===== config.mk =====
export PLATFORM = ihp-sg13g2
export DESIGN_NAME = am_pwm_modulator
export DESIGN_NICKNAME = d
export VERILOG_FILES = /design/src/rtl/am_pwm_modulator.sv
export SDC_FILE = /design/constraint.sdc
export NUM_CORES = 1
export LEC_CHECK = 0
export BUFFER_PORTS_ARGS = -buffer_cell sg13g2_buf_2
export CORE_AREA = 18 18 81 84
export DETAILED_ROUTE_END_ITERATION = 12
export DIE_AREA = 0 0 99 102
export PLACE_DENSITY = 0.7
export SLEW_MARGIN = 25
export SYNTH_ARGS = -nofsm -noshare
export SYNTH_HDL_FRONTEND = slang
export SYNTH_SLANG_ARGS = --single-unit

===== constraint.sdc =====
create_clock -name clk -period 2.77 [get_ports clk]
set_clock_uncertainty 0.05 [all_clocks]
set_input_delay 0.277 -clock clk [delete_from_list [all_inputs] [get_ports clk]]
set_output_delay 0.277 -clock clk [all_outputs]
set_load 0.02 [all_outputs]

===== src/rtl/am_pwm_modulator.sv =====
// AM test-tone generator: a 16-entry sine LUT sets the duty cycle of a
// single-bit PWM output. Each sample is held for FOO PWM periods, so the
// low-pass filtered output carries an amplitude-modulated tone.
module am_pwm_modulator #(
  parameter int FOO                  = 10,
  parameter int AM_CLKS_IN_PWM_STEPS = 16,
  parameter int AM_PWM_STEPS         = 16
) (
  input  logic clk,
  input  logic rst,
  output logic pwm
);

  localparam int PRE_W  = (AM_CLKS_IN_PWM_STEPS > 1) ? $clog2(AM_CLKS_IN_PWM_STEPS) : 1;
  localparam int STEP_W = (AM_PWM_STEPS > 1) ? $clog2(AM_PWM_STEPS) : 1;
  localparam int PER_W  = (FOO > 1) ? $clog2(FOO) : 1;
  localparam int DUTY_W = $clog2(AM_PWM_STEPS) + 1;

  localparam logic [PRE_W-1:0]  PRE_MAX  = PRE_W'(AM_CLKS_IN_PWM_STEPS - 1);
  localparam logic [STEP_W-1:0] STEP_MAX = STEP_W'(AM_PWM_STEPS - 1);
  localparam logic [PER_W-1:0]  PER_MAX  = PER_W'(FOO - 1);

  // 128 + round(127*sin(2*pi*k/16))
  function automatic logic [7:0] lut(input logic [3:0] k);
    logic [7:0] v;
    case (k)
      4'd0:  v = 8'd128;
      4'd1:  v = 8'd177;
      4'd2:  v = 8'd218;
      4'd3:  v = 8'd245;
      4'd4:  v = 8'd255;
      4'd5:  v = 8'd245;
      4'd6:  v = 8'd218;
      4'd7:  v = 8'd177;
      4'd8:  v = 8'd128;
      4'd9:  v = 8'd79;
      4'd10: v = 8'd38;
      4'd11: v = 8'd11;
      4'd12: v = 8'd1;
      4'd13: v = 8'd11;
      4'd14: v = 8'd38;
      default: v = 8'd79;
    endcase
    return v;
  endfunction

  // Map the 8-bit sample onto the step range; truncation keeps duty below
  // AM_PWM_STEPS so every period has at least one low step.
  function automatic logic [DUTY_W-1:0] scale(input logic [7:0] v);
    return DUTY_W'((32'(v) * 32'(AM_PWM_STEPS)) >> 8);
  endfunction

  logic [PRE_W-1:0]  pre;
  logic [STEP_W-1:0] step;
  logic [PER_W-1:0]  per;
  logic [3:0]        idx;
  logic [DUTY_W-1:0] duty;

  logic       step_tick, per_bound, samp_bound;
  logic [3:0] idx_nxt;

  // Tick/boundary decode and the index as it will be after this edge
  always_comb begin
    step_tick  = (pre == PRE_MAX);
    per_bound  = step_tick && (step == STEP_MAX);
    samp_bound = per_bound && (per == PER_MAX);
    idx_nxt    = samp_bound ? idx + 4'd1 : idx;
  end

  // Counter chain, period-aligned duty reload, registered PWM compare
  always_ff @(posedge clk or negedge rst) begin
    if (!rst) begin
      pre  <= '0;
      step <= '0;
      per  <= '0;
      idx  <= '0;
      duty <= scale(lut(4'd0));
      pwm  <= 1'b0;
    end else begin
      pre <= step_tick ? '0 : pre + 1'b1;
      if (step_tick)
        step <= per_bound ? '0 : step + 1'b1;
      if (per_bound) begin
        per  <= samp_bound ? '0 : per + 1'b1;
        idx  <= idx_nxt;
        duty <= scale(lut(idx_nxt));
      end
      pwm <= ({1'b0, step} < duty);
    end
  end

endmodule


==> flow_metrics.py, run 1 <==
metrics = {
    "logic_synthesis": {
        "synth_top_flop_cell": "dfrbpq_1",
        "synthCells": 110,
        "ys_ff_latch": 21,
        "synth_cell_type_count": 25,
        "synth_area_sq_um": 1900,
        "ys_seq_area_share_pct": 54.3,
        "synth_fp_nets": 112,
        "synth.most_common_cell": "dfrbpq_1",
        "synth_top_cell_by_area": "dfrbpq_1",
        "syn_avg_cell_area_sq_um": 17.2,
        "synth_top_cells_by_area": "dfrbpq_1 54%, xnor2_1 8.4%, o21ai_1 4.3%",
        "yosys-top-cells-count": "21 x dfrbpq_1, 11 x xnor2_1, 10 x nand2_1",
        "synth.top_cell.area_share_pct": 54.3,
        "yosys_warnings": 1,
    },
    "sta": {
        "grt_setup_unrepaired": "no",
        "timing.fmax_mhz": 826,
        "min_period_ns": 1.21,
        "timing.final.crit_share_pct": 43.7,
        "worst_slew_margin_rel_pct": 87.5,
        "drv_slew": 0,
        "finalSetupTns_ns": 0,
        "drv_fanout": 0,
        "finalHoldViolCount": 0,
        "setup_violations": 0,
        "worst_pin_slew_ns": 0.313,
    },
    "cts": {
        "cts_setup_buffers": 0,
        "cts_buffer_depth": 2,
        "worstSkewPairLatency_ns": 0.19,
        "cts_max_level": 2,
        "ctsResizeCount": 0,
        "postCtsHoldBufs": 0,
        "root_buffer": "buf_2",
        "cts_tree": "done",
        "cts_sinks": 21,
        "clkSlewWorstSetupHoldPaths_ns": 0.06,
        "cts_buffers": 5,
    },
    "floorplan": {
        "io_pins": 3,
        "die_height_microns": 102,
        "start_util_pct": 47.3,
        "die_w_microns": 99,
        "core_area_sq_um": 4010,
        "die_area_sq_um": 10100,
        "rows": 17,
        "taps": 0,
    },
    "routing": {
        "drc": 0,
        "dr.max_layer_used": "Metal4",
        "routedWlPerCell_microns": 19.5,
        "drt-total-wl_microns": 2380,
        "ant_nets": 0,
        "wl_metal4_microns": 41,
        "firstDrtPassIters": 4,
        "avgViaCountPerCell": 6.00,
        "wl_metal2_microns": 1320,
        "drt_iter0_drc": 23,
        "num_vias": 732,
        "routed-wl-metal3_microns": 1020,
    },
    "pwr": {
        "p_int_mw": 0.439,
        "comb_power_share_pct": 0.9,
        "p_sw_mw": 0.0654,
        "seq_power_share_pct": 79.1,
        "power_frac_clock_pct": 20.0,
        "max-vdd-ir-drop_uv": 2120,
        "powerDensity_nw_per_um2": 255,
        "swShare_pct": 13.0,
        "p_leak_nw": 135,
    },
    "global_routing": {
        "grt_antenna_before_repair": 0,
        "grt_start_max_net_pins": 9,
        "grt_overflow": 0,
        "grt_pass1_vias": 741,
        "grt_usage_pct": 3.77,
        "grt_pass1_wl_microns": 4100,
    },
    "setup_path": {
        "worstPathRequired_ns": 2.80,
        "path_buf_inv": 0,
        "slowest_delay_ns": 0.30,
        "cpMostUsedCell": "nand4_1",
        "arrival_ns": 1.24,
        "crit_path_max_fanout": 7,
        "cp_top_family": "simple AND/OR/NAND/NOR gates",
        "cp-end-kind": "flip-flop",
        "critPathLaunchType": "flip-flop",
        "crit_path_top_delay_cell": "nand4_1",
        "path_class": "flip-flop to flip-flop",
        "worstPathCellList": "nand4_1, nor2_2, nand4_1, xnor2_1",
    },
    "cells_and_area": {
        "multi_input_area_sq_um": 795,
        "regArea_sq_um": 1030,
        "drive_above_1_share_pct": 10.7,
        "nets": 123,
        "fillers": 227,
        "final_util_pct": 49.4,
        "diodes": 0,
        "syn_to_final_growth_pct": 4.50,
    },
    "place": {
        "io_buffer_count": 2,
        "place_hpwl_microns": 1870,
        "gp_congestion": 0.446,
    },
    "min_path": {
        "hp-class": "flip-flop to flip-flop",
    },
    "status": {
        "outcome": "completed",
    },
    "run": {
        "maxCapViolCount": 0,
    },
}
## state kept, by name (all words and copies together), names as in the netlist
signal	count
duty	4
idx	4
per	4
pre	4
step	4
pwm	1
## worst register-to-register path, stage delays in order (launching register included)
cell,delay (ns)
dfrbpq_1,0.24
nand4_1,0.30
nor2_2,0.24
nand4_1,0.17
xnor2_1,0.11
## cells by family (layout without fill, tap and decap cells)
family	after synthesis	count (layout)	synth area share, %
AO/OA/AOI/OAI	19	19	10.2
XOR/XNOR	13	13	9.95
buffers and inverters	11	23	3.83
flip-flops	21	21	54.3
AND/OR/NAND/NOR	46	46	21.7
## worst paths after layout
check,from,end,slack (ns),cells past startpoint
max,pre[0],idx[2],1.56,4
min,pre[3],pre[3],0.24,1
max reg2reg,pre[0],idx[2],1.56,4
min reg2reg,pre[3],pre[3],0.24,1
max in group asynchronous,rst,pre[2],2.11,2
min in group asynchronous,rst,duty[2],0.27,1
## power groups by stage
stage | Clock, mW | Sequential (mW) | Combinational (mW)
2_1_floorplan | 0 | 0.406 | 0.0000107
3_3_place_gp | 0 | 0.406 | 0.00460
3_5_place_dp | 0 | 0.406 | 0.00478
4_1_cts | 0.104 | 0.399 | 0.00475
5_1_grt | 0.115 | 0.398 | 0.00525
6_report | 0.101 | 0.399 | 0.00452
## per-layer routing
layer / track usage (%) / vias to the layer above
Metal1: - / 413
Metal5: 0 / -
Metal4: 0 / 0
Metal3: 5.87 / 8
Metal2: 9.54 / 311
## metrics by stage
| stage | hold WS [ns] | setup WS [ns] | std cells | power, mW | instance area, sq um |
|---|---|---|---|---|---|
| after floorplan | 0.211 | 1.73 | 110 | 0.406 | 1900 |
| after global routing | 0.260 | 1.42 | 122 | 0.518 | 1980 |
| after detailed placement | 0.228 | 1.56 | 114 | 0.411 | 1920 |
| after CTS | 0.248 | 1.55 | 122 | 0.507 | 1980 |
| after global placement | 0.225 | 1.62 | 114 | 0.411 | 1920 |
| final | 0.240 | 1.56 | 122 | 0.505 | 1980 |
## cell type report
cell class | instances | area share, %
inverter | 9 | 2.47
clock inverter | 3 | 0.824
sequential | 21 | 51.9
multi-input combinational | 78 | 40.1
timing repair buffer | 6 | 2.38
clock buffer | 5 | 2.29
## placed cells by master (no fill, tap or decap), types with 2 or more instances in the layout
cell,n
nor2_1,9
dfrbpq_1,21
nand2_1,10
a21o_1,2
xor2_1,2
or2_1,2
nand4_1,4
nand2b_1,3
a21oi_1,2
nor2_2,3
nor3_1,3
inv_1,12
buf_1,4
buf_2,7
xnor2_1,11
nand3_1,6
a22oi_1,5
o21ai_1,9
(Power assumes the default switching activity.)
==> inputs of run 2 (changes only) <==
--- a/config.mk
+++ b/config.mk
@@ -5,11 +5,12 @@
 export SDC_FILE = /design/constraint.sdc
 export NUM_CORES = 1
 export LEC_CHECK = 0
+export ABC_AREA = 1
 export BUFFER_PORTS_ARGS = -buffer_cell sg13g2_buf_2
 export CORE_AREA = 18 18 81 84
 export DETAILED_ROUTE_END_ITERATION = 12
 export DIE_AREA = 0 0 99 102
-export PLACE_DENSITY = 0.7
+export PLACE_DENSITY = 0.71
 export SLEW_MARGIN = 25
 export SYNTH_ARGS = -nofsm -noshare
 export SYNTH_HDL_FRONTEND = slang
==> constraint.sdc (replaced) <==
create_clock -name clk -period 1 [get_ports clk]
set_clock_uncertainty 0.05 [all_clocks]
set_input_delay 0.1 -clock clk [delete_from_list [all_inputs] [get_ports clk]]
set_output_delay 0.1 -clock clk [all_outputs]
set_load 0.02 [all_outputs]
==> run 2 against run 1 <==
Compared with the run above: the run now ends with negative setup slack unresolved; global-route usage up 0.79 points; non-clock buffer count up 35; routed wire length up 23%; sequential share of layout area down 7.8 points; critical path depth up 10; synthesized area down 3.9%; first-iteration DRC count up 96%; setup slack worse by 1.9 ns; die area unchanged; register-to-register slack worse by 1.9 ns; power rose to 2.8 times the previous value; largest power group unchanged.
==> flow_metrics.py, run 2 <==
metrics = {
    "global_routing": {
        "grt_antenna_before_repair": 0,
        "grt_pass1_vias": 838,
        "grt_pass1_wl_microns": 4830,
        "grt_usage_pct": 4.56,
        "grt_start_max_net_pins": 9,
        "grt_overflow": 0,
    },
    "routing": {
        "drc": 0,
        "routedWlPerCell_microns": 18.7,
        "num_vias": 855,
        "wl_metal4_microns": 126,
        "drt_iter0_drc": 45,
        "firstDrtPassIters": 4,
        "avgViaCountPerCell": 5.45,
        "wl_metal2_microns": 1710,
        "routed-wl-metal3_microns": 1110,
        "drt-total-wl_microns": 2940,
        "ant_nets": 0,
    },
    "cells_and_area": {
        "final_cell_mix": "27 x buf_1, 18 x dfrbpq_1, 15 x inv_1",
        "diodes": 0,
        "nets": 158,
        "multi_input_area_sq_um": 751,
        "final_util_pct": 58.4,
        "syn_to_final_growth_pct": 28.6,
        "drive_above_1_share_pct": 31.2,
        "final_common_cell": "buf_1",
        "fillers": 212,
        "regArea_sq_um": 1030,
    },
    "logic_synthesis": {
        "synth_top_cells_by_area": "dfrbpq_1 56%, nand2_1 6.0%, xnor2_1 5.6%",
        "ys_seq_area_share_pct": 56.5,
        "synth_cell_type_count": 18,
        "synth_area_sq_um": 1820,
        "syn_avg_cell_area_sq_um": 16.9,
        "yosys_warnings": 1,
        "ys_ff_latch": 21,
        "synth_fp_nets": 110,
        "synth.top_cell.area_share_pct": 56.5,
        "synth_top_cell_by_area": "dfrbpq_1",
        "yosys-top-cells-count": "21 x dfrbpq_1, 16 x inv_1, 15 x nand2_1",
        "synth_top_flop_cell": "dfrbpq_1",
        "synthCells": 108,
        "synth.most_common_cell": "dfrbpq_1",
    },
    "setup_path": {
        "arrival_ns": 1.37,
        "reg2reg_depth": 14,
        "path_class": "flip-flop to flip-flop",
        "cp-end-kind": "flip-flop",
        "setup.worst_path.start": "pre[0]",
        "path_buf_inv": 2,
        "worstPathCellList": "nand2_2, nor3_2, buf_1, buf_2, nand2_2, nor2b_2, nand3_1, nand2_1, nand2_1, nand2_2, nand2_2, nor2b_2, nor2b_2, nand2_2",
        "reg2reg_from": "pre[0]",
        "reg2reg_slack_ns": -0.33,
        "cp_top_family": "simple AND/OR/NAND/NOR gates",
        "slowest_delay_ns": 0.21,
        "rr_endpoint": "duty[2]",
        "crit_path_top_delay_cell": "dfrbpq_2",
        "critPathLaunchType": "flip-flop",
        "path_depth": 14,
        "cpMostUsedCell": "nand2_2",
        "crit_path_max_fanout": 3,
        "endpoint": "duty[2]",
        "worstPathRequired_ns": 1.04,
    },
    "floorplan": {
        "die_area_sq_um": 10100,
        "io_pins": 3,
        "die_height_microns": 102,
        "taps": 0,
        "rows": 17,
        "start_util_pct": 45.4,
        "core_area_sq_um": 4010,
        "die_w_microns": 99,
    },
    "sta": {
        "min_period_ns": 1.33,
        "setup_violations": 14,
        "worst_pin_slew_ns": 0.149,
        "worst_slew_margin_rel_pct": 94.1,
        "finalHoldViolCount": 0,
        "grt_setup_unrepaired": "yes",
        "drv_fanout": 0,
        "finalSetupTns_ns": -2.52,
        "drv_slew": 0,
        "worst_slack_ns": -0.325,
        "timing.fmax_mhz": 755,
        "timing.final.crit_share_pct": 133,
    },
    "cts": {
        "worstSkewPairLatency_ns": 0.20,
        "root_buffer": "buf_2",
        "clkSlewWorstSetupHoldPaths_ns": 0.07,
        "postCtsHoldBufs": 0,
        "cts_sinks": 21,
        "cts_max_level": 2,
        "cts_buffers": 5,
        "cts_buffer_depth": 2,
        "cts_tree": "done",
    },
    "run": {
        "maxCapViolCount": 0,
    },
    "status": {
        "violations": "negative setup slack",
        "outcome": "complete, but fails checks",
    },
    "pwr": {
        "p_total_mw": 1.43,
        "max-vdd-ir-drop_uv": 4130,
        "p_leak_nw": 119,
        "powerDensity_nw_per_um2": 609,
    },
    "place": {
        "gp_congestion": 0.451,
        "place_hpwl_microns": 1960,
        "io_buffer_count": 2,
        "dp_slack_ns": -0.304,
    },
    "min_path": {
        "hp-class": "primary input to async pin",
    },
}
-- run 2: changes by cell type after synthesis, moves of 3 or more --
| cell | change |
|---|---|
| nor2b_2 | +4 |
| inv_1 | +7 |
| nand2_1 | +5 |
| a22oi_1 | -5 |
| nand4_1 | -3 |
| nor2_1 | -4 |
| nand2_2 | +6 |
| nand2b_1 | -3 |
| xnor2_1 | -4 |
-- run 2: worst reg2reg max path, stage by stage, from the launching register on --
cell      delay, ns
dfrbpq_2       0.21
nand2_2        0.06
nor3_2         0.13
buf_1          0.09
buf_2          0.09
nand2_2        0.07
nor2b_2        0.06
nand3_1        0.07
nand2_1        0.05
nand2_1        0.09
nand2_2        0.07
nand2_2        0.06
nor2b_2        0.06
nor2b_2        0.04
nand2_2        0.02
-- run 2: logic make-up after synthesis --
logic type | after synthesis | share of synthesized area (%)
AND/OR/NAND/NOR | 49 | 25.1
flip-flops | 21 | 56.5
XOR/XNOR | 9 | 7.17
buffers and inverters | 16 | 4.78
AO/OA/AOI/OAI | 13 | 6.47
-- run 2: timing repair --
action | CTS | global route
endpoints found under the hold margin | 0 | 0
resized for setup | 19 | 13
pin swaps | 9 | 9
setup buffers | 8 | 6
endpoints found under the setup margin | 11 | 15
-- run 2: per-layer routing --
layer	up-vias	part of all wire (%)	track usage (%)
Metal2	371	58	12.5
Metal5	-	0	0
Metal3	26	38	6.35
Metal4	0	4.3	0
Metal1	458	-	-
-- run 2: area by class of cell --
class	count	share of cell area, %
clock inverter	3	0.697
multi-input combinational	71	32.1
clock buffer	5	1.94
sequential	21	44.2
timing repair buffer	41	16.5
inverter	16	4.65
-- run 2: where the power goes --
group | internal (mW) | switching [mW]
clock network | 0.109 | 0.196
registers | 1.11 | 0
logic | 0.00310 | 0.0109
total | 1.22 | 0.207
-- run 2: worst min-delay path by stage --
stage | from | to | slack [ns] | depth (start not counted)
floorplan | rst | duty[0] | 0.15 | 0
global placement | duty[1] | duty[1] | 0.24 | 2
detailed placement | duty[1] | duty[1] | 0.24 | 2
CTS | rst | duty[2] | 0.09 | 1
global route | rst | step[1] | 0.07 | 1
finish | rst | duty[2] | 0.09 | 1
-- run 2: through the flow --
| step | hold slack (ns) | instance area [sq um] | std cells |
|---|---|---|---|
| floorplan | 0.147 | 1830 | 108 |
| finish | 0.0921 | 2340 | 157 |
| global placement | 0.244 | 2070 | 139 |
| detailed placement | 0.245 | 2070 | 139 |
| global route | 0.0670 | 2340 | 157 |
| CTS | 0.0897 | 2270 | 155 |
==> inputs of run 3 (changes only) <==
--- a/config.mk
+++ b/config.mk
@@ -7,10 +7,11 @@
 export LEC_CHECK = 0
 export ABC_AREA = 1
 export BUFFER_PORTS_ARGS = -buffer_cell sg13g2_buf_2
-export CORE_AREA = 18 18 81 84
+export CELL_PAD_IN_SITES_DETAIL_PLACEMENT = 1
+export CELL_PAD_IN_SITES_GLOBAL_PLACEMENT = 1
+export CORE_UTILIZATION = 43
 export DETAILED_ROUTE_END_ITERATION = 12
-export DIE_AREA = 0 0 99 102
-export PLACE_DENSITY = 0.71
+export PLACE_DENSITY = 0.78
 export SLEW_MARGIN = 25
 export SYNTH_ARGS = -nofsm -noshare
 export SYNTH_HDL_FRONTEND = slang
==> run 3 against run 2 <==
Compared with the run above: the flow still finishes with violations (negative setup slack); core utilization up 3.1 points; hold slack worse by 0.049 ns; first-iteration DRC count up 64%; largest cell class unchanged; highest routed layer is now Metal5.
==> flow_metrics.py, run 3 (synthesis gave the netlist of run 2 again) <==
metrics = {
    "setup_path": {
        "crit_path_max_fanout": 3,
        "critPathLaunchType": "flip-flop",
        "path_class": "flip-flop to flip-flop",
        "arrival_ns": 1.40,
        "reg2reg_depth": 11,
        "reg2reg_from": "pre[1]",
        "worstPathRequired_ns": 1.04,
        "setup.worst_path.start": "pre[1]",
        "reg2reg_slack_ns": -0.36,
        "rr_endpoint": "duty[2]",
        "cp-end-kind": "flip-flop",
    },
    "cts": {
        "cts_tree": "done",
        "root_buffer": "buf_2",
        "cts_max_level": 2,
        "clkSlewWorstSetupHoldPaths_ns": 0.07,
        "cts_buffer_depth": 2,
        "worstSkewPairLatency_ns": 0.20,
        "cts_buffers": 5,
        "cts_sinks": 21,
    },
    "sta": {
        "drv_slew": 0,
        "worst_pin_slew_ns": 0.234,
        "finalSetupTns_ns": -2.99,
        "timing.final.crit_share_pct": 136,
        "grt_setup_unrepaired": "yes",
        "setup_violations": 12,
        "drv_fanout": 0,
        "min_period_ns": 1.36,
        "worst_slew_margin_rel_pct": 90.7,
        "finalHoldViolCount": 0,
        "hold_ws_ns": 0.0436,
        "worst_slack_ns": -0.363,
        "timing.fmax_mhz": 734,
    },
    "global_routing": {
        "grt_pass1_vias": 916,
        "top_usage_layer": "Metal2",
        "grt.metal3_usage_pct": 6.82,
        "grt_start_max_net_pins": 9,
        "grt_antenna_before_repair": 0,
        "grt_overflow": 0,
        "metal4_usage_pct": 0,
        "metal2_usage_pct": 16.7,
        "grt_pass1_wl_microns": 5780,
        "grt_usage_pct": 5.57,
    },
    "pwr": {
        "p_leak_nw": 89.4,
        "p_int_mw": 1.22,
        "comb_power_share_pct": 1.0,
        "swShare_pct": 14.5,
        "max-vdd-ir-drop_uv": 3070,
        "seq_power_share_pct": 77.6,
        "power_frac_clock_pct": 21.4,
        "powerDensity_nw_per_um2": 591,
        "p_sw_mw": 0.207,
    },
    "routing": {
        "drt_iter0_drc": 74,
        "drc": 0,
        "avgViaCountPerCell": 5.44,
        "routedWlPerCell_microns": 22.3,
        "num_vias": 908,
        "ant_nets": 0,
        "drt-total-wl_microns": 3720,
        "firstDrtPassIters": 4,
    },
    "status": {
        "outcome": "complete, but fails checks",
        "violations": "negative setup slack",
    },
    "floorplan": {
        "io_pins": 3,
        "core_area_sq_um": 3920,
        "start_util_pct": 46.5,
        "die_height_microns": 100,
        "die_w_microns": 100,
        "taps": 0,
        "rows": 16,
        "die_area_sq_um": 10000,
    },
    "cells_and_area": {
        "diodes": 0,
        "final_common_cell": "buf_1",
        "drive_above_1_share_pct": 31.7,
        "finalNonFillerCells": 167,
        "fillers": 266,
        "final_cell_mix": "37 x buf_1, 16 x dfrbpq_1, 15 x inv_1, 15 x buf_2, 12 x nand2_2",
        "syn_to_final_growth_pct": 32.4,
        "nets": 168,
        "final_util_pct": 61.5,
    },
    "run": {
        "maxCapViolCount": 0,
    },
    "place": {
        "place_hpwl_microns": 2470,
        "dp_slack_ns": -0.341,
        "gp_congestion": 0.452,
        "dp_cells": 142,
        "io_buffer_count": 2,
    },
    "min_path": {
        "hp-class": "primary input to async pin",
    },
}
[run 3: cell count changes in the layout (fill, tap and decap cells not counted)]
cell / change
nor2_1: -1
buf_1: +10
buf_2: +1
nand2_2: +1
dfrbpq_1: -2
dfrbpq_2: +2
buf_8: -1
nor2_2: +1
nand2_1: -1
[run 3: power groups by stage]
stage,Combinational [mW],Sequential (mW),Clock [mW]
2_1_floorplan,0.0000100,1.13,0
3_5_place_dp,0.0144,1.13,0
5_1_grt,0.0160,1.10,0.338
6_report,0.0139,1.11,0.305
4_1_cts,0.0143,1.11,0.305
3_3_place_gp,0.0137,1.13,0
[run 3: final cells by class]
class,instances,area [sq um],area share [%]
sequential,21,1040,43.0
multi-input combinational,71,758,31.5
timing repair buffer,51,445,18.4
inverter,16,109,4.51
clock buffer,5,45.4,1.88
clock inverter,3,16.3,0.677
[run 3: worst max-delay path by stage]
stage	to	slack (ns)
2_1_floorplan	duty[2]	-0.23
3_3_place_gp	duty[2]	-0.26
3_5_place_dp	duty[2]	-0.34
4_1_cts	duty[2]	-0.30
5_1_grt	duty[1]	-0.48
6_report	duty[2]	-0.36
[run 3: metrics by stage]
stage | power (mW) | cell area [sq um]
after floorplan | 1.13 | 1830
after global placement | 1.14 | 2080
after detailed placement | 1.14 | 2080
after CTS | 1.42 | 2290
after global routing | 1.46 | 2410
final | 1.42 | 2410
[run 3: worst max-delay path, cell delays in order, from the launching register on]
cell and delay, ns:
dfrbpq_2 0.21, nand2_2 0.06, nor3_2 0.13, nand3_1 0.18
nor2b_2 0.12, nand2_2 0.10, nand2_2 0.05, nand2_2 0.07
nor2_2 0.10, nor2b_2 0.13, nor2b_2 0.04, nand2_2 0.03
[run 3: routing by layer]
| metal | vias up | wire [microns] | share of wire (%) |
|---|---|---|---|
| Metal1 | 475 | - | - |
| Metal2 | 413 | 2350 | 63 |
| Metal3 | 18 | 1250 | 34 |
| Metal4 | 2 | 107 | 2.9 |
| Metal5 | - | 15 | 0.40 |
[run 3: timing repair]
action | 4_1_cts | 5_1_grt
endpoints found under the setup margin | 13 | 15
pin swaps | 14 | 18
hold buffers | 0 | 0
gates resized for setup | 19 | 19
gates cloned | 0 | 0
setup buffers | 12 | 10
